<file path="src/rtl/icache_pkg.sv">
// Shared constants, field-position helpers and FSM state encoding for the
// instruction cache and its refill controller.
package icache_pkg;

  localparam int OFFSET_WIDTH = 2;
  localparam int LINE_WIDTH   = 6;
  localparam int WORD_LSB     = 2;

  typedef enum logic [2:0] {
    ST_IDLE      = 3'd0,
    ST_LOOKUP    = 3'd1,
    ST_MISS_REQ  = 3'd2,
    ST_MISS_DATA = 3'd3,
    ST_FILL      = 3'd4,
    ST_REPLAY    = 3'd5
  } state_e;

  // Lowest address bit of the line index field.
  function automatic int line_lsb(input int offset_width);
    return offset_width + WORD_LSB;
  endfunction

  // Lowest address bit of the tag field.
  function automatic int tag_lsb(input int offset_width, input int line_width);
    return offset_width + line_width + WORD_LSB;
  endfunction

endpackage

</file>
<file path="src/rtl/icache_mem_if.sv">
// Block-read request / word-response channel between the refill controller
// (master) and the memory side (slave).
interface icache_mem_if;
  logic        req_valid;
  logic        req_ready;
  logic [31:0] req_addr;
  logic        resp_valid;
  logic [31:0] resp_data;

  modport master (output req_valid, req_addr, input req_ready, resp_valid, resp_data);
  modport slave  (input req_valid, req_addr, output req_ready, resp_valid, resp_data);
endinterface

</file>
<file path="src/rtl/icache_block_assembler.sv">
// Collects response beats into a full cache block; done pulses with the last beat.
module icache_block_assembler
  import icache_pkg::*;
#(
  parameter int offset_width = OFFSET_WIDTH,
  localparam int block_size = 1 << offset_width
) (
  input  logic                      clock_i,
  input  logic                      reset_i,
  input  logic                      clear_i,
  input  logic                      beat_valid_i,
  input  logic [31:0]               beat_data_i,
  output logic [32*block_size-1:0]  block_o,
  output logic                      done_o
);

  logic [offset_width-1:0]  beat_q, beat_d;
  logic [32*block_size-1:0] block_q, block_d;

  always_comb begin
    beat_d  = beat_q;
    block_d = block_q;
    if (clear_i) begin
      beat_d = '0;
    end else if (beat_valid_i) begin
      block_d[32*beat_q +: 32] = beat_data_i;
      beat_d = beat_q + 1'b1;   // wraps to 0 after the last word
    end
  end

  always_ff @(posedge clock_i or negedge reset_i) begin
    if (!reset_i) begin
      beat_q  <= '0;
      block_q <= '0;
    end else begin
      beat_q  <= beat_d;
      block_q <= block_d;
    end
  end

  assign block_o = block_q;
  assign done_o  = beat_valid_i && !clear_i && (beat_q == offset_width'(block_size - 1));

endmodule

</file>
<file path="src/rtl/icache_refill_ctrl.sv">
// I-cache miss handler: registered tag compare, block refill over the memory
// channel, single-cycle array fill, lookup replay and fence.i invalidation.
module icache_refill_ctrl
  import icache_pkg::*;
#(
  parameter int offset_width = OFFSET_WIDTH,
  parameter int line_width   = LINE_WIDTH,
  localparam int tag_width   = 32 - tag_lsb(offset_width, line_width),
  localparam int block_size  = 1 << offset_width
) (
  input  logic                      clock_i,
  input  logic                      reset_i,
  input  logic                      fetch_valid_i,
  input  logic [31:0]               fetch_address_i,
  input  logic                      fence_i_i,
  output logic                      stall_o,
  output logic                      fetch_hit_o,
  output logic [31:0]               array_address_o,
  input  logic [tag_width-1:0]      array_tag_i,
  input  logic                      array_tag_valid_i,
  output logic                      write_in_o,
  output logic [line_width-1:0]     write_line_index_o,
  output logic [tag_width-1:0]      write_tag_o,
  output logic [32*block_size-1:0]  write_block_o,
  output logic                      invalidate_all_o,
  icache_mem_if.master              mem
);

  localparam int LINE_LO = line_lsb(offset_width);
  localparam int TAG_LO  = tag_lsb(offset_width, line_width);

  state_e      state_q, state_d;
  logic [31:0] addr_q, addr_d;
  logic        fence_pending_q, fence_pending_d;
  logic        inv_q, inv_d;
  logic        hit, req_fire, beat_valid, block_done;
  logic [32*block_size-1:0] block;

  assign hit        = array_tag_valid_i && (array_tag_i == addr_q[31:TAG_LO]);
  assign req_fire   = (state_q == ST_MISS_REQ) && mem.req_ready;
  assign beat_valid = (state_q == ST_MISS_DATA) && mem.resp_valid;

  icache_block_assembler #(.offset_width(offset_width)) u_asm (
    .clock_i      (clock_i),
    .reset_i      (reset_i),
    .clear_i      (req_fire),
    .beat_valid_i (beat_valid),
    .beat_data_i  (mem.resp_data),
    .block_o      (block),
    .done_o       (block_done)
  );

  always_ff @(posedge clock_i or negedge reset_i) begin
    if (!reset_i) begin
      state_q         <= ST_IDLE;
      addr_q          <= '0;
      fence_pending_q <= 1'b0;
      inv_q           <= 1'b0;
    end else begin
      state_q         <= state_d;
      addr_q          <= addr_d;
      fence_pending_q <= fence_pending_d;
      inv_q           <= inv_d;
    end
  end

  always_comb begin
    state_d         = state_q;
    addr_d          = addr_q;
    inv_d           = 1'b0;
    fence_pending_d = fence_pending_q;
    case (state_q)
      ST_IDLE: begin
        if (fetch_valid_i) begin
          addr_d  = fetch_address_i;
          state_d = ST_LOOKUP;
        end
      end
      ST_LOOKUP: begin
        if (!hit)               state_d = ST_MISS_REQ;
        else if (fetch_valid_i) addr_d  = fetch_address_i;
        else                    state_d = ST_IDLE;
      end
      ST_MISS_REQ:  if (mem.req_ready) state_d = ST_MISS_DATA;
      ST_MISS_DATA: if (block_done)    state_d = ST_FILL;
      ST_FILL:      state_d = ST_REPLAY;
      ST_REPLAY:    state_d = ST_LOOKUP;
      default:      state_d = ST_IDLE;
    endcase
    // A fence during a refill is deferred so the fill lands before the wipe.
    if (state_q == ST_IDLE || state_q == ST_LOOKUP || state_q == ST_REPLAY)
      inv_d = fence_i_i;
    else if (fence_i_i)
      fence_pending_d = 1'b1;
    if (state_q == ST_REPLAY)
      fence_pending_d = 1'b0;
  end

  always_comb begin
    stall_o            = 1'b1;
    fetch_hit_o        = 1'b0;
    array_address_o    = addr_q;
    write_in_o         = 1'b0;
    write_line_index_o = '0;
    write_tag_o        = '0;
    mem.req_valid      = 1'b0;
    invalidate_all_o   = inv_q;
    case (state_q)
      ST_IDLE: begin
        stall_o         = 1'b0;
        array_address_o = fetch_address_i;
      end
      ST_LOOKUP: begin
        stall_o         = !hit;
        fetch_hit_o     = hit;
        array_address_o = fetch_address_i;
      end
      ST_MISS_REQ: mem.req_valid = 1'b1;
      ST_FILL: begin
        write_in_o         = 1'b1;
        write_line_index_o = addr_q[LINE_LO +: line_width];
        write_tag_o        = addr_q[31:TAG_LO];
      end
      ST_REPLAY: invalidate_all_o = inv_q | fence_pending_q;
      default: ;
    endcase
    if (!reset_i) begin
      stall_o          = 1'b0;
      fetch_hit_o      = 1'b0;
      array_address_o  = '0;
      write_in_o       = 1'b0;
      mem.req_valid    = 1'b0;
      invalidate_all_o = 1'b1;
    end
  end

  assign mem.req_addr  = {addr_q[31:LINE_LO], {LINE_LO{1'b0}}};
  assign write_block_o = block;

endmodule

</file>
<file path="src/flat_wrapper.sv">
// flat-port wrapper written by rule: the top's interface ports become plain ports
module icache_refill_ctrl_flat import icache_pkg::*;
#(
  parameter int offset_width = OFFSET_WIDTH,
  parameter int line_width   = LINE_WIDTH,
  localparam int tag_width   = 32 - tag_lsb(offset_width, line_width),
  localparam int block_size  = 1 << offset_width
)
  (clock_i, reset_i, fetch_valid_i, fetch_address_i, fence_i_i, stall_o, fetch_hit_o, array_address_o, array_tag_i, array_tag_valid_i, write_in_o, write_line_index_o, write_tag_o, write_block_o, invalidate_all_o, mem_req_valid, mem_req_addr, mem_req_ready, mem_resp_valid, mem_resp_data);
  icache_mem_if mem_i ();
  input  logic clock_i;
  input  logic reset_i;
  input  logic fetch_valid_i;
  input  logic [31:0] fetch_address_i;
  input  logic fence_i_i;
  output logic stall_o;
  output logic fetch_hit_o;
  output logic [31:0] array_address_o;
  input  logic [tag_width-1:0] array_tag_i;
  input  logic array_tag_valid_i;
  output logic write_in_o;
  output logic [line_width-1:0] write_line_index_o;
  output logic [tag_width-1:0] write_tag_o;
  output logic [32*block_size-1:0] write_block_o;
  output logic invalidate_all_o;
  output wire logic [$bits(mem_i.req_valid)-1:0] mem_req_valid;
  output wire logic [$bits(mem_i.req_addr)-1:0] mem_req_addr;
  input wire logic [$bits(mem_i.req_ready)-1:0] mem_req_ready;
  input wire logic [$bits(mem_i.resp_valid)-1:0] mem_resp_valid;
  input wire logic [$bits(mem_i.resp_data)-1:0] mem_resp_data;
  assign mem_req_valid = mem_i.req_valid;
  assign mem_req_addr = mem_i.req_addr;
  assign mem_i.req_ready = mem_req_ready;
  assign mem_i.resp_valid = mem_resp_valid;
  assign mem_i.resp_data = mem_resp_data;
  icache_refill_ctrl #(.offset_width(offset_width), .line_width(line_width)) u_core (.clock_i(clock_i), .reset_i(reset_i), .fetch_valid_i(fetch_valid_i), .fetch_address_i(fetch_address_i), .fence_i_i(fence_i_i), .stall_o(stall_o), .fetch_hit_o(fetch_hit_o), .array_address_o(array_address_o), .array_tag_i(array_tag_i), .array_tag_valid_i(array_tag_valid_i), .write_in_o(write_in_o), .write_line_index_o(write_line_index_o), .write_tag_o(write_tag_o), .write_block_o(write_block_o), .invalidate_all_o(invalidate_all_o), .mem(mem_i));
endmodule
</file>
<file path="config.mk">
export PLATFORM = ihp-sg13g2
export DESIGN_NAME = icache_refill_ctrl_flat
export DESIGN_NICKNAME = d
export VERILOG_FILES = /design/src/rtl/icache_pkg.sv /design/src/rtl/icache_mem_if.sv /design/src/rtl/icache_block_assembler.sv /design/src/rtl/icache_refill_ctrl.sv /design/src/flat_wrapper.sv
export SDC_FILE = /design/constraint.sdc
export NUM_CORES = 1
export LEC_CHECK = 0
export BUFFER_PORTS_ARGS = -buffer_cell sg13g2_buf_2
export CORE_MARGIN = 18
export CORE_UTILIZATION = 46
export DETAILED_ROUTE_END_ITERATION = 8
export HOLD_SLACK_MARGIN = 0.12
export MAX_ROUTING_LAYER = Metal4
export PLACE_DENSITY_LB_ADDON = 0.1
export SYNTH_ARGS = -nofsm -noshare
export SYNTH_HDL_FRONTEND = slang
export SYNTH_HIERARCHICAL = 1
export SYNTH_SLANG_ARGS = --single-unit
</file>
<file path="constraint.sdc">
create_clock -name clock_i -period 1.5 [get_ports clock_i]
set_input_delay 0.3 -clock clock_i [delete_from_list [all_inputs] [get_ports clock_i]]
set_output_delay 0.3 -clock clock_i [all_outputs]
set_load 0.005 [all_outputs]
</file>
<file path="ihp-sg13g2_excerpts/config.mk">
# Some lines of ihp-sg13g2/config.mk
# The design's config.mk overrides what is set with ?=.
export DONT_USE_CELLS += \
sg13g2_lgcp_1 \
sg13g2_sighold \
sg13g2_slgcp_1 \
sg13g2_dfrbp_2
export CORE_MARGIN ?= 17.5
export PLACE_DENSITY ?= 0.65
export MIN_ROUTING_LAYER    ?= Metal2
export MAX_ROUTING_LAYER    ?= Metal5
</file>
<file path="ihp-sg13g2_excerpts/tech.lef">
# Some lines of ihp-sg13g2/lef/sg13g2_tech.lef
LAYER Metal2
  TYPE ROUTING ;
  DIRECTION VERTICAL ;
  PITCH 0.48 ;
  WIDTH 0.20 ;
END Metal2
LAYER Metal3
  TYPE ROUTING ;
  DIRECTION HORIZONTAL ;
  PITCH 0.42 ;
  WIDTH 0.20 ;
END Metal3
LAYER Metal4
  TYPE ROUTING ;
  DIRECTION VERTICAL ;
  PITCH 0.48 ;
  WIDTH 0.20 ;
END Metal4
LAYER Metal5
  TYPE ROUTING ;
  DIRECTION HORIZONTAL ;
  PITCH 0.42 ;
  WIDTH 0.20 ;
END Metal5
# Some lines of ihp-sg13g2/lef/sg13g2_stdcell.lef
SITE CoreSite
  CLASS CORE ;
  SIZE 0.48 BY 3.78 ;
END CoreSite
</file>
<file path="ihp-sg13g2_excerpts/setRC.tcl">
# Some lines of ihp-sg13g2/setRC.tcl
# Resistance in kohm and capacitance in pF, per um of wire. Final timing uses extracted values instead.
set_layer_rc -layer Metal2 -resistance 2.53519E-03 -capacitance 1.69121E-04
set_layer_rc -layer Metal3 -resistance 1.54329E-03 -capacitance 1.82832E-04
set_layer_rc -layer Metal4 -resistance 6.31424E-04 -capacitance 1.66454E-04
set_layer_rc -layer Metal5 -resistance 6.84051E-04 -capacitance 8.57431E-05
set_wire_rc -signal -resistance 2.07259E-03 -capacitance 1.73072E-04
set_wire_rc -clock -resistance 2.48603E-03 -capacitance 1.44812E-04
</file>
<file path="ihp-sg13g2_excerpts/cells.lib">
/* Parts of the Liberty data used for synthesis and timing (excerpt, values as in the source).
   Cells: for some kinds of gate, the type with the most total area after synthesis of the first
   run. Some cells of the worst setup path after layout of the first run are included. Some of that
   path's arcs have their delay table, with only the index points near the path's slews and loads.
   Where several tables fit an arc's edges, the slowest sets its delay; tables that set no delay on
   this path are left out. Other cells, attributes and tables are omitted. */
/* ihp-sg13g2/lib/sg13g2_stdcell_typ_1p20V_25C.lib */
library (sg13g2_stdcell_typ_1p20V_25C) {
  delay_model : table_lookup;
  capacitive_load_unit (1,pf);
  leakage_power_unit : "1pW";
  time_unit : "1ns";
  voltage_unit : "1V";
  nom_temperature : 25;
  nom_voltage : 1.2;
  operating_conditions (sg13g2_stdcell_typ_1p20V_25C) {
    process : 1;
    temperature : 25;
    voltage : 1.2;
  }
  lu_table_template (TIMING_DELAY_7x7ds1) {
    variable_1 : input_net_transition;
    variable_2 : total_output_net_capacitance;
  }
  cell (sg13g2_a21o_1) {
    area : 12.7008;
    pin (X) {
      direction : "output";
      function : "((A1*A2)+B1)";
      timing () {
        related_pin : "A2";
        timing_sense : positive_unate;
        timing_type : combinational;
        when : "!B1";
        cell_fall (TIMING_DELAY_7x7ds1) {
          index_1 ("0.0186, 0.0966, 0.174");
          index_2 ("0.001, 0.0234");
          values ( \
            "0.100553, 0.165033", \
            "0.131804, 0.196942", \
            "0.153553, 0.220067" \
          );
        }
      }
    }
    pin (A1) {
      direction : "input";
      capacitance : 0.00271758;
      rise_capacitance : 0.00270998;
      fall_capacitance : 0.00272519;
    }
    pin (A2) {
      direction : "input";
      capacitance : 0.00280734;
      rise_capacitance : 0.00285139;
      fall_capacitance : 0.00276328;
    }
    pin (B1) {
      direction : "input";
      capacitance : 0.00263163;
      rise_capacitance : 0.00269596;
      fall_capacitance : 0.00256731;
    }
  }
  cell (sg13g2_dfrbpq_1) {
    area : 48.9888;
    cell_leakage_power : 510.516;
    pin (Q) {
      direction : "output";
      function : "IQ";
    }
    pin (CLK) {
      direction : "input";
      capacitance : 0.00276968;
      rise_capacitance : 0.00296935;
      fall_capacitance : 0.00253673;
    }
    pin (D) {
      direction : "input";
      capacitance : 0.00141962;
      rise_capacitance : 0.00140953;
      fall_capacitance : 0.00142972;
    }
    pin (RESET_B) {
      direction : "input";
      capacitance : 0.00508666;
      rise_capacitance : 0.00509659;
      fall_capacitance : 0.00507838;
    }
    ff (IQ,IQN) {
      clear : "RESET_B'";
      clocked_on : "CLK";
      next_state : "D";
    }
  }
  cell (sg13g2_dfrbpq_2) {
    area : 50.8032;
    pin (Q) {
      direction : "output";
      function : "IQ";
      timing () {
        related_pin : "CLK";
        timing_sense : non_unate;
        timing_type : rising_edge;
        cell_fall (TIMING_DELAY_7x7ds1) {
          index_1 ("0.0186, 0.0966");
          index_2 ("0.001, 0.0468");
          values ( \
            "0.166796, 0.229169", \
            "0.204373, 0.266674" \
          );
        }
      }
    }
    pin (CLK) {
      direction : "input";
      capacitance : 0.00277906;
      rise_capacitance : 0.00297907;
      fall_capacitance : 0.00254571;
    }
    pin (D) {
      direction : "input";
      capacitance : 0.00142328;
      rise_capacitance : 0.00141333;
      fall_capacitance : 0.00143324;
    }
    pin (RESET_B) {
      direction : "input";
      capacitance : 0.00513072;
      rise_capacitance : 0.00514108;
      fall_capacitance : 0.00512209;
    }
    ff (IQ,IQN) {
      clear : "RESET_B'";
      clocked_on : "CLK";
      next_state : "D";
    }
  }
  cell (sg13g2_mux2_1) {
    area : 18.144;
    cell_leakage_power : 246.339;
    pin (X) {
      direction : "output";
      function : "(!S*A0)+(S*A1)";
    }
    pin (A0) {
      direction : "input";
      capacitance : 0.00278055;
      rise_capacitance : 0.00282301;
      fall_capacitance : 0.00273808;
    }
    pin (A1) {
      direction : "input";
      capacitance : 0.00288461;
      rise_capacitance : 0.0029269;
      fall_capacitance : 0.00284232;
    }
    pin (S) {
      direction : "input";
      capacitance : 0.00505031;
      rise_capacitance : 0.00509659;
      fall_capacitance : 0.00500403;
    }
  }
  cell (sg13g2_nand2_1) {
    area : 7.2576;
    cell_leakage_power : 81.2456;
    pin (Y) {
      direction : "output";
      function : "!(A*B)";
    }
    pin (A) {
      direction : "input";
      capacitance : 0.00288593;
      rise_capacitance : 0.00292764;
      fall_capacitance : 0.00284422;
    }
    pin (B) {
      direction : "input";
      capacitance : 0.00297812;
      rise_capacitance : 0.00309603;
      fall_capacitance : 0.0028602;
    }
  }
  cell (sg13g2_nand2b_1) {
    area : 9.072;
    pin (Y) {
      direction : "output";
      function : "!(!A_N*B)";
      timing () {
        related_pin : "B";
        timing_sense : negative_unate;
        timing_type : combinational;
        cell_fall (TIMING_DELAY_7x7ds1) {
          index_1 ("0.0966, 0.174, 0.3294");
          index_2 ("0.001, 0.0234");
          values ( \
            "0.0611691, 0.167966", \
            "0.0754259, 0.198831", \
            "0.0940075, 0.24977" \
          );
        }
      }
    }
    pin (A_N) {
      direction : "input";
      capacitance : 0.00224218;
      rise_capacitance : 0.0022721;
      fall_capacitance : 0.00221226;
    }
    pin (B) {
      direction : "input";
      capacitance : 0.00302537;
      rise_capacitance : 0.00314371;
      fall_capacitance : 0.00290704;
    }
  }
  cell (sg13g2_nor4_2) {
    area : 21.7728;
    pin (Y) {
      direction : "output";
      function : "!(A+B+C+D)";
      timing () {
        related_pin : "A";
        timing_sense : negative_unate;
        timing_type : combinational;
        cell_rise (TIMING_DELAY_7x7ds1) {
          index_1 ("0.0186, 0.0966, 0.174");
          index_2 ("0.001, 0.0468");
          values ( \
            "0.111204, 0.386114", \
            "0.13666, 0.41212", \
            "0.153314, 0.431654" \
          );
        }
      }
    }
    pin (A) {
      direction : "input";
      capacitance : 0.00575888;
      rise_capacitance : 0.00569235;
      fall_capacitance : 0.0058254;
    }
    pin (B) {
      direction : "input";
      capacitance : 0.00571716;
      rise_capacitance : 0.00569981;
      fall_capacitance : 0.0057345;
    }
    pin (C) {
      direction : "input";
      capacitance : 0.00567206;
      rise_capacitance : 0.00570015;
      fall_capacitance : 0.00564397;
    }
    pin (D) {
      direction : "input";
      capacitance : 0.00553397;
      rise_capacitance : 0.00571868;
      fall_capacitance : 0.00534926;
    }
  }
  cell (sg13g2_o21ai_1) {
    area : 9.072;
    cell_leakage_power : 126.64;
    pin (Y) {
      direction : "output";
      function : "!((A1+A2)*B1)";
    }
    pin (A1) {
      direction : "input";
      capacitance : 0.00337155;
      rise_capacitance : 0.00346418;
      fall_capacitance : 0.00327892;
    }
    pin (A2) {
      direction : "input";
      capacitance : 0.0033406;
      rise_capacitance : 0.00352754;
      fall_capacitance : 0.00315366;
    }
    pin (B1) {
      direction : "input";
      capacitance : 0.00320963;
      rise_capacitance : 0.00329962;
      fall_capacitance : 0.00311964;
    }
  }
  cell (sg13g2_or4_1) {
    area : 14.5152;
    pin (X) {
      direction : "output";
      function : "(A+B+C+D)";
      timing () {
        related_pin : "B";
        timing_sense : positive_unate;
        timing_type : combinational;
        cell_fall (TIMING_DELAY_7x7ds1) {
          index_1 ("0.0186, 0.0966");
          index_2 ("0.001, 0.0234, 0.039");
          values ( \
            "0.181325, 0.268258, 0.309495", \
            "0.207851, 0.294941, 0.336359" \
          );
        }
      }
    }
    pin (A) {
      direction : "input";
      capacitance : 0.00258785;
      rise_capacitance : 0.00260102;
      fall_capacitance : 0.00257468;
    }
    pin (B) {
      direction : "input";
      capacitance : 0.00249715;
      rise_capacitance : 0.00253225;
      fall_capacitance : 0.00246206;
    }
    pin (C) {
      direction : "input";
      capacitance : 0.00246439;
      rise_capacitance : 0.00251537;
      fall_capacitance : 0.00241342;
    }
    pin (D) {
      direction : "input";
      capacitance : 0.00238229;
      rise_capacitance : 0.00248657;
      fall_capacitance : 0.00227801;
    }
  }
  cell (sg13g2_xor2_1) {
    area : 14.5152;
    pin (X) {
      direction : "output";
      function : "(A^B)";
      timing () {
        related_pin : "A";
        timing_sense : positive_unate;
        timing_type : combinational;
        when : "!B";
        cell_fall (TIMING_DELAY_7x7ds1) {
          index_1 ("0.0186, 0.0966");
          index_2 ("0.001, 0.0234, 0.039");
          values ( \
            "0.0876569, 0.14919, 0.184604", \
            "0.116582, 0.179129, 0.214719" \
          );
        }
      }
    }
    pin (A) {
      direction : "input";
      capacitance : 0.00574527;
      rise_capacitance : 0.00581365;
      fall_capacitance : 0.00567688;
    }
    pin (B) {
      direction : "input";
      capacitance : 0.00513561;
      rise_capacitance : 0.00521677;
      fall_capacitance : 0.00505445;
    }
  }
}
</file>
Cells and area after synthesis of the first run, for the excerpt's cell types:

Cells by type
* dfrbpq_1: count 167, area of all instances 8181.1 µm²
* mux2_1: count 128, area of all instances 2322.4 µm²
* o21ai_1: count 66, area of all instances 598.8 µm²
* nand2_1: count 71, area of all instances 515.3 µm²
* xor2_1: count 6, area of all instances 87.1 µm²
* a21o_1: count 3, area of all instances 38.1 µm²
* nor4_2: count 1, area of all instances 21.8 µm²
* or4_1: count 1, area of all instances 14.5 µm²
* nand2b_1: count 1, area of all instances 9.1 µm²
* other types (23): count 322, area of all instances 3224.8 µm²
* all cells: count 766, area of all instances 15013.0 µm²

Cell delays on the worst setup path of the routed design of the first run:

Loads are pin plus wire capacitance. Wire resistance can move a delay away from a plain table lookup.

* kind: flip-flop to output port
* launch clock arrival: 0.3654 ns

Arcs
* dfrbpq_2: arc CLK->Q, transitions rise->fall, wire delay to the input 0.0000 ns, input transition 0.0250 ns, load 0.0180 pF, arc delay 0.1928 ns
* xor2_1: arc A->X, transitions fall->fall, wire delay to the input 0.0005 ns, input transition 0.0403 ns, load 0.0089 pF, arc delay 0.1175 ns
* or4_1: arc B->X, transitions fall->fall, wire delay to the input 0.0001 ns, input transition 0.0710 ns, load 0.0081 pF, arc delay 0.2267 ns
* nor4_2: arc A->Y, transitions fall->rise, wire delay to the input 0.0001 ns, input transition 0.0564 ns, load 0.0072 pF, arc delay 0.1609 ns
* nand2b_1: arc B->Y, transitions rise->fall, wire delay to the input 0.0000 ns, input transition 0.1299 ns, load 0.0103 pF, arc delay 0.1146 ns
* a21o_1: arc A2->X, transitions fall->fall, wire delay to the input 0.0001 ns, input transition 0.0813 ns, load 0.0038 pF, arc delay 0.1337 ns
* buf_2: arc A->X, transitions fall->fall, wire delay to the input 0.0000 ns, input transition 0.0296 ns, load 0.0140 pF, arc delay 0.0835 ns

* arrival time: 1.3963 ns
* data required time: 1.2000 ns
* setup slack: -0.1963 ns

==> qor.yml, run 1 <==
grt:
  antenna_found_initial: 0
  grt_pass1_wl_mm: 57.4
  grtUsageTotal_pct: 14.8
  overflow: 0
  grt_max_degree: 17
  grt_pass1_vias: 7667
floorplan:
  start_util_pct: 47.0
  die_w_um: 217
  dieArea_mm2: 0.0469
  core-area_mm2: 0.0320
  io_pins: 318
  tapCellCount: 0
  die_h_um: 217
  rows: 47
power:
  powerDensity_mw_per_mm2: 941
  irDropWorstVdd_mv: 14.2
  p_total_uw: 19900
  p_leak_uw: 0.864
logic_synthesis:
  synth_top_area_cell: "dfrbpq_1"
  yosysWarningCount: 5
  synth.most_common_cell: "dfrbpq_1"
  synth_common_cells: "167 x dfrbpq_1, 128 x mux2_1, 71 x nand2_1"
  synth.avg_cell_area_um2: 19.6
  syn-cell-area_mm2: 0.0150
  synthDistinctLibCells: 32
  yosysSeqAreaShare_pct: 54.5
  syn_inst: 766
  synth_top_area_share_pct: 54.5
  ys_ff_latch: 167
  yosys-top-cells-area: "dfrbpq_1 54%, mux2_1 15%, o21ai_1 4.0%"
  synth-main-ff-cell: "dfrbpq_1"
route:
  num_vias: 7262
  detail-route-antenna-nets: 0
  wire_per_inst_um: 31.9
  drc_errors: 0
  drt_iter0_drc: 392
  post_drt_via_cell_ratio: 5.88
  dr.pass1.iters: 4
  routed_wl_mm: 39.3
place:
  place.gp.congestion: 0.746
  dp_hpwl_mm: 30.4
  post-place-ws_ns: -0.0675
  port_buffers: 313
  placedCellCount: 1132
layout:
  area_growth_pct: 41.0
  layout.nets: 1322
  num_antenna_cells: 0
  final.fill_count: 1528
  final_layout_size_suffix_gt1_share_pct: 42.1
  stdcell_count: 1234
timing:
  setup-violations-final: 2
  rsz0062_at_grt: "true"
  min_period_over_period_pct: 113
  fin_worst_skew_ns: 0.00660
  slew_viol_final: 0
  fmax_ghz: 0.590
  slew_headroom_pct: 88.3
  hold_violations: 0
  worst_slew_pin_slew_ns: 0.293
  setup_slack_ns: -0.196
  drv_fanout: 1
  whs_ns: 0.145
  post-route-min-period_ns: 1.70
hold_path:
  hp-start: "mem_resp_data[22]"
  hold_class: "in -> reg"
setup_path:
  crit_type: "reg -> out"
  timing.rr.start: "u_core/state_q[2]"
  crit_fanout: 2
  worstSetupStartpointType: "flop"
  arrival_ns: 1.40
  crit_required_ns: 1.20
  worst_setup_path_end_kind: "output pin"
  r2r_slack_ns: 0.07
  startpoint: "u_core/addr_q[21]"
clock_network:
  cts_tree: "built"
  cts_buffer_depth: 3
  clock-sinks: 167
  cts_made_buffers: 49
  path_clk_slew_ns: 0.03
  clkLatencyLatePin_ns: 0.37
  cts-root-buf: "buf_8"
  htree_levels: 5
outcome:
  violations: "fanout limit, setup timing"
  status: "complete, but fails checks"
job:
  maxCapViolations: 0
## cell type report
| type | instances | area (µm²) | share of cell area [%] |
|---|---|---|---|
| clock buffers | 49 | 1500 | 7.10 |
| inverters | 37 | 214 | 1.01 |
| tie cells | 4 | 29.0 | 0.137 |
| multi-input cells | 467 | 5920 | 27.9 |
| repair buffers | 503 | 5270 | 24.9 |
| clock inverters | 7 | 38.1 | 0.180 |
| flip-flops and latches | 167 | 8210 | 38.8 |
## path summary, 6_finish.rpt
path,to,depth (start not counted)
hold / removal,u_core/u_asm/block_o[22],2
setup reg to reg,u_core/addr_q[0],9
hold reg to reg,u_core/addr_q[2],2
setup / recovery,stall_o,6
max in group asynchronous,u_core/u_asm/block_o[59],5
min in group asynchronous,u_core/u_asm/block_o[36],2
## repair_timing
action / 4_1_cts / 5_1_grt
setup buffers: 35 / 10
pin swaps: 15 / 30
resized for setup: 97 / 69
hold endpoints to repair: 18 / 21
endpoints found under the setup margin: 63 / 127
hold buffers: 9 / 9
## registers in the layout (all words and copies together) (netlist names)
| signal | flops |
|---|---|
| u_core/state_q | 3 |
| u_core/inv_q | 1 |
| u_core/addr_q | 32 |
| u_core/u_asm/block_o | 128 |
| u_core/fence_pending_q | 1 |
| u_core/u_asm/beat_q | 2 |
## cells in the final DEF, fill, tap and decap left out, drive strengths merged, types with 10 or more instances in the layout
cell type    instances
a22oi               32
a21oi               33
o21ai               66
dlygate4sd3         18
and2                34
xnor2               19
dfrbpq             167
nor2                10
buf                534
nor4                36
mux2               128
nand2               72
inv                 44
## logic make-up after synthesis
kind of cell	share of synthesized area, %
and+or+nand+nor	10.7
other	0.0483
xor gates and xnor gates	2.42
AOI/OAI and AO/OA	8.55
muxes	15.5
DFF	54.5
buffers and inverters	8.29
## critical path: stages, from the launching register on
cell and delay [ns]:
dfrbpq_2 0.19, xor2_1 0.12, or4_1 0.23, nor4_2 0.16
nand2b_1 0.11, a21o_1 0.13, buf_2 0.08
## per-stage QoR
stage	cell area (µm²)	setup TNS [ns]	utilization [%]
floorplan	15000	0	-
global placement	18200	-0.652	56.8
detailed placement	18200	-0.959	56.8
CTS	20700	-1.52	64.6
global route	21200	-2.47	66.2
finish	21200	-0.355	66.2
## power breakdown
part / total (µW) / switching, µW / internal (µW)
clock: 4610 / 1430 / 3170
sequential: 9790 / 857 / 8930
combinational: 5530 / 2420 / 3110
total: 19900 / 4710 / 15200
## routing by layer
layer   vias to the layer above  track usage (%)  wire length [µm]
Metal3                      165             17.8             18000
Metal5                        -                -                 0
Metal1                     3690                -                 -
Metal2                     3407             25.6             20300
Metal4                        0            0.298              1070
Note: power is estimated with default switching activity, not from simulation.
==> run 2: changes to the inputs <==
- clock period: 1.5 -> 1.45 ns (I/O delays scaled with it)
==> qor.yml, run 2 (synthesized netlist as in run 1, its figures left out) <==
timing:
  setup_slack_ns: -0.224  # -0.0281 ns
  post-route-min-period_ns: 1.67
  hold_violations: 0  # unchanged
  fmax_ghz: 0.597
  fin_worst_skew_ns: 0.0179  # +0.0113 ns
  min_period_over_period_pct: 115
  slew_headroom_pct: 89.7  # +1.4 points
  setup-violations-final: 52  # +50
  rsz0062_at_grt: "true"
  drv_fanout: 1  # unchanged
  slew_viol_final: 0  # unchanged
  worst_slew_pin_slew_ns: 0.259  # -0.0345 ns
grt:
  grt_pass1_vias: 7752  # +1.1%
  overflow: 0  # unchanged
  grt_pass1_wl_mm: 59.1  # +2.8%
  antenna_found_initial: 0  # unchanged
  grtUsageTotal_pct: 15.2  # +0.42 points
  grt_max_degree: 17  # unchanged
route:
  drt_iter0_drc: 382  # -2.6%
  dr.pass1.iters: 5  # +1
  detail-route-antenna-nets: 0  # unchanged
  wire_per_inst_um: 31.8  # -0.12%
  num_vias: 7444  # +2.5%
  post_drt_via_cell_ratio: 5.86  # -0.40%
  drc_errors: 0  # unchanged
  routed_wl_mm: 40.4  # +2.8%
place:
  post-place-ws_ns: -0.123  # -0.0554 ns
  placedCellCount: 1144  # +1.1%
  place.gp.congestion: 0.748  # +0.17%
  port_buffers: 313  # unchanged
  dp_hpwl_mm: 30.8  # +1.1%
setup_path:
  crit_type: "reg -> out"
  slowest_stage: "dfrbpq_1"
  worstSetupStartpointType: "flop"
  crit_fanout: 2  # unchanged
  max_stage_delay_ns: 0.21  # -0.02 ns
  cp_cell_sequence: "xnor2_1, nand4_1, nor4_2, nand2b_1, a21o_1, buf_2"
  worst_setup_path_end_kind: "output pin"
  arrival_ns: 1.38  # -0.02 ns
  crit_required_ns: 1.16  # -0.04 ns
floorplan:
  tapCellCount: 0  # unchanged
  dieArea_mm2: 0.0469  # unchanged
  core-area_mm2: 0.0320  # unchanged
  start_util_pct: 47.0  # unchanged
  die_w_um: 217  # unchanged
  die_h_um: 217  # unchanged
  io_pins: 318  # unchanged
  rows: 47  # unchanged
power:
  irDropWorstVdd_mv: 12.0  # -15%
  powerDensity_mw_per_mm2: 955  # +1.5%
  p_leak_uw: 0.846  # -2.1%
clock_network:
  cts_tree: "built"
  clock-sinks: 167  # unchanged
  cts_buffer_depth: 3  # unchanged
  cts-root-buf: "buf_8"
  cts_made_buffers: 49  # unchanged
  htree_levels: 5  # unchanged
  path_clk_slew_ns: 0.03  # about the same
  clkLatencyLatePin_ns: 0.38  # about the same
hold_path:
  hold_class: "in -> reg"
layout:
  layout.area.seq_mm2: 0.00820  # about the same
  final.fill_count: 1438  # -5.9%
  multi_input_area_mm2: 0.00598  # +1.1%
  area_growth_pct: 46.0
  num_antenna_cells: 0  # unchanged
  layout.nets: 1358  # +2.7%
  largest_register_ffs: 128  # unchanged
  layout_commonest_cell: "buf_2"
  final_cell_mix: "335 x buf_2, 155 x dfrbpq_1, 128 x mux2_1"
  stdcell_count: 1270  # +2.9%
  final_layout_size_suffix_gt1_share_pct: 42.4  # +0.22 points
outcome:
  status: "complete, but fails checks"
  violations: "fanout limit, setup timing"
job:
  maxCapViolations: 0  # unchanged
==> run 2: changes by cell type in the layout (fill, tap and decap cells not counted), moves of 5 or more <==
| cell | delta |
|---|---|
| nand2_1 | -11 |
| nand2_2 | +11 |
| buf_2 | -7 |
| buf_4 | +9 |
| a21oi_1 | -5 |
| buf_8 | -8 |
| buf_1 | +16 |
| a21oi_2 | +5 |
| buf_16 | +9 |
| dlygate4sd3_1 | +17 |
==> run 2: per-layer routing <==
layer,global-route usage (%),wire length [µm],up-vias
Metal5,-,0,-
Metal4,0.456,1460,0
Metal3,18.3,18700,182
Metal2,26.1,20300,3497
Metal1,-,-,3765
==> run 2: power breakdown <==
group,internal (µW),total [µW],switching [µW]
Sequential,9230,10100,858
Combinational,3420,6040,2620
Clock,3290,4790,1510
==> run 2: timing repair <==
item                                    4_1_cts  5_1_grt
endpoints found under the hold margin        68       35
pin swaps                                    24       46
hold buffers                                 24       11
gates resized for setup                     133       70
endpoints found under the setup margin       67      171
setup buffers                                29       21
==> run 2: final timing paths <==
kind / from / end / slack [ns] / cells past startpoint
worst max-delay path: u_core/addr_q[11] / stall_o / -0.22 / 6
worst min-delay path: mem_resp_data[19] / u_core/u_asm/block_o[51] / 0.15 / 2
worst max register to register: u_core/state_q[2] / u_core/u_asm/block_o[41] / 0.07 / 9
worst min register to register: u_core/addr_q[1] / u_core/addr_q[1] / 0.30 / 2
max in group asynchronous: reset_i / u_core/addr_q[15] / 0.58 / 5
min in group asynchronous: reset_i / u_core/u_asm/block_o[98] / 0.20 / 2
==> run 2: area by class of cell <==
type                    count  area share, %
clock buffers              49           6.86
clock inverters             7          0.174
inverters                  37          0.977
multi-input cells         467           27.3
flip-flops and latches    167           37.4
tie cells                   4          0.132
repair buffers            539           27.1
==> run 2: critical path, delay by kind of cell, from the launching register on <==
| family | cells | cell delay [ns] |
|---|---|---|
| buffers and inverters | 1 | 0.08 |
| DFF | 1 | 0.21 |
| and+or+nand+nor | 3 | 0.47 |
| xor gates and xnor gates | 1 | 0.12 |
| AOI/OAI and AO/OA | 1 | 0.14 |
==> run 2: metrics by stage <==
step                util, %  area [µm²]  hold WS (ns)  TNS, ns  total power, µW
floorplan                 -       15000         0.273        0            12500
global placement       57.1       18300         0.284    -2.54            15300
detailed placement     57.1       18300         0.294    -3.02            15400
CTS                    66.3       21200         0.120    -5.85            20700
global route           68.5       21900         0.123    -4.97            21900
finish                 68.5       21900         0.153    -1.18            20900
==> run 3: changes to the inputs <==
- SKIP_CTS_REPAIR_TIMING: unset -> 1
==> qor.yml, run 3 (synthesized netlist as in run 1, its figures left out) <==
route:
  post_drt_via_cell_ratio: 5.82  # -0.67%
  detail-route-antenna-nets: 0  # unchanged
  dr.pass1.iters: 5  # unchanged
  num_vias: 7278  # -2.2%
  routed_wl_mm: 39.7  # -1.8%
  drt_iter0_drc: 336  # -12%
  wire_per_inst_um: 31.7  # -0.28%
  drc_errors: 0  # unchanged
clock_network:
  cts_tree: "built"
  cts_buffer_depth: 3  # unchanged
  htree_levels: 5  # unchanged
  cts_made_buffers: 49  # unchanged
  clkLatencyLatePin_ns: 0.38  # about the same
  clock-sinks: 167  # unchanged
  cts-root-buf: "buf_8"
  path_clk_slew_ns: 0.03  # about the same
floorplan:
  die_h_um: 217  # unchanged
  die_w_um: 217  # unchanged
  tapCellCount: 0  # unchanged
  rows: 47  # unchanged
  core-area_mm2: 0.0320  # unchanged
  io_pins: 318  # unchanged
  start_util_pct: 47.0  # unchanged
  dieArea_mm2: 0.0469  # unchanged
setup_path:
  worstSetupStartpointType: "flop"
  arrival_ns: 1.39  # about the same
  crit_type: "reg -> out"
  crit_fanout: 3  # +1
  worst_setup_path_end_kind: "output pin"
  crit_required_ns: 1.16  # about the same
place:
  port_buffers: 313  # unchanged
  post-place-ws_ns: -0.123  # unchanged
  dp_hpwl_mm: 30.8  # unchanged
  place.gp.congestion: 0.748  # unchanged
outcome:
  violations: "fanout limit, setup timing"
  status: "complete, but fails checks"
layout:
  final_cell_mix: "337 x buf_2, 162 x dfrbpq_1, 128 x mux2_1"
  layout_commonest_cell: "buf_2"
  layout.nets: 1338  # -1.5%
  largest_register_ffs: 128  # unchanged
  num_antenna_cells: 0  # unchanged
  area_growth_pct: 43.3
  final_layout_size_suffix_gt1_share_pct: 40.5  # -1.9 points
power:
  p_leak_uw: 0.863  # +2.0%
  powerDensity_mw_per_mm2: 963  # +0.85%
  irDropWorstVdd_mv: 12.9  # +7.6%
timing:
  slew_headroom_pct: 90.6  # +0.92 points
  slew_viol_final: 0  # unchanged
  setup_tns_ns: -1.47  # -0.286 ns
  hold_violations: 0  # unchanged
  setup-violations-final: 31  # -40%
  min_period_over_period_pct: 116  # +0.69 points
  fmax_ghz: 0.594  # -0.59%
  rsz0062_at_grt: "true"
  fin_worst_skew_ns: 0.0205  # +0.00259 ns
  drv_fanout: 1  # unchanged
  setup_slack_ns: -0.234  # -0.00997 ns
  worst_slew_pin_slew_ns: 0.236  # -0.0230 ns
  post-route-min-period_ns: 1.68  # +0.00997 ns
grt:
  grt_max_degree: 17  # unchanged
  grtUsageTotal_pct: 14.7  # -0.59 points
  overflow: 0  # unchanged
  antenna_found_initial: 0  # unchanged
  grt_pass1_wl_mm: 56.5  # -4.3%
  grt_pass1_vias: 7434  # -4.1%
job:
  maxCapViolations: 0  # unchanged
hold_path:
  hold_class: "in -> reg"
run 3: changes by cell type in the layout (fill, tap and decap cells not counted), moves of 6 or more:
cell,before,now
dlygate4sd3_1,35,29
dfrbpq_1,155,162
nand2_1,38,46
a21oi_1,1,8
a21oi_2,32,25
nand2_2,34,26
buf_4,17,9
dfrbpq_2,12,5
buf_1,113,105
run 3: worst max-delay path, cell delays in order (launching register included):
cell and delay (ns):
dfrbpq_2 0.20, xor2_1 0.11, or4_1 0.23, nor4_2 0.17
nand2b_1 0.10, a21o_1 0.14, buf_2 0.08
run 3: stage by stage:
stage	hold WS [ns]	power [µW]	instance area, µm²	util (%)	std cells
after CTS	0.0982	20200	19800	61.9	1200
final	0.143	20700	21500	67.3	1250
after global routing	0.121	21600	21500	67.3	1250
after global placement	0.284	15300	18300	57.1	1144
after floorplan	0.273	12500	15000	-	769
after detailed placement	0.294	15400	18300	57.1	1144
run 3: final timing paths:
check | startpoint | endpoint | slack (ns) | cells after the start
min in group asynchronous | reset_i | u_core/u_asm/block_o[98] | 0.21 | 2
worst min register to register | u_core/addr_q[1] | u_core/addr_q[1] | 0.30 | 2
max in group asynchronous | reset_i | u_core/addr_q[15] | 0.58 | 5
worst min-delay path | fetch_valid_i | u_core/state_q[0] | 0.14 | 3
worst max-delay path | u_core/addr_q[20] | stall_o | -0.23 | 6
worst max register to register | u_core/state_q[1] | u_core/u_asm/block_o[53] | 0.05 | 7
run 3: cell type report:
| cell class | instances | area, µm² |
|---|---|---|
| Sequential cell | 167 | 8190 |
| Clock buffer | 49 | 1500 |
| Clock inverter | 7 | 38.1 |
| Tie cell | 4 | 29.0 |
| Timing Repair Buffer | 519 | 5650 |
| Multi-Input combinational cell | 467 | 5880 |
| Inverter | 37 | 214 |
| Fill cell | 1476 | 10500 |
run 3: power by group:
| part | internal [µW] | switching (µW) |
|---|---|---|
| clock | 3290 | 1510 |
| combinational | 3310 | 2520 |
| sequential | 9220 | 856 |
run 3: per-layer routing:
layer | vias up | routed length [µm] | track usage, %
Metal3 | 154 | 18500 | 18.0
Metal1 | 3726 | - | -
Metal4 | 0 | 1170 | 0.205
Metal5 | - | 0 | -
Metal2 | 3398 | 20000 | 24.8
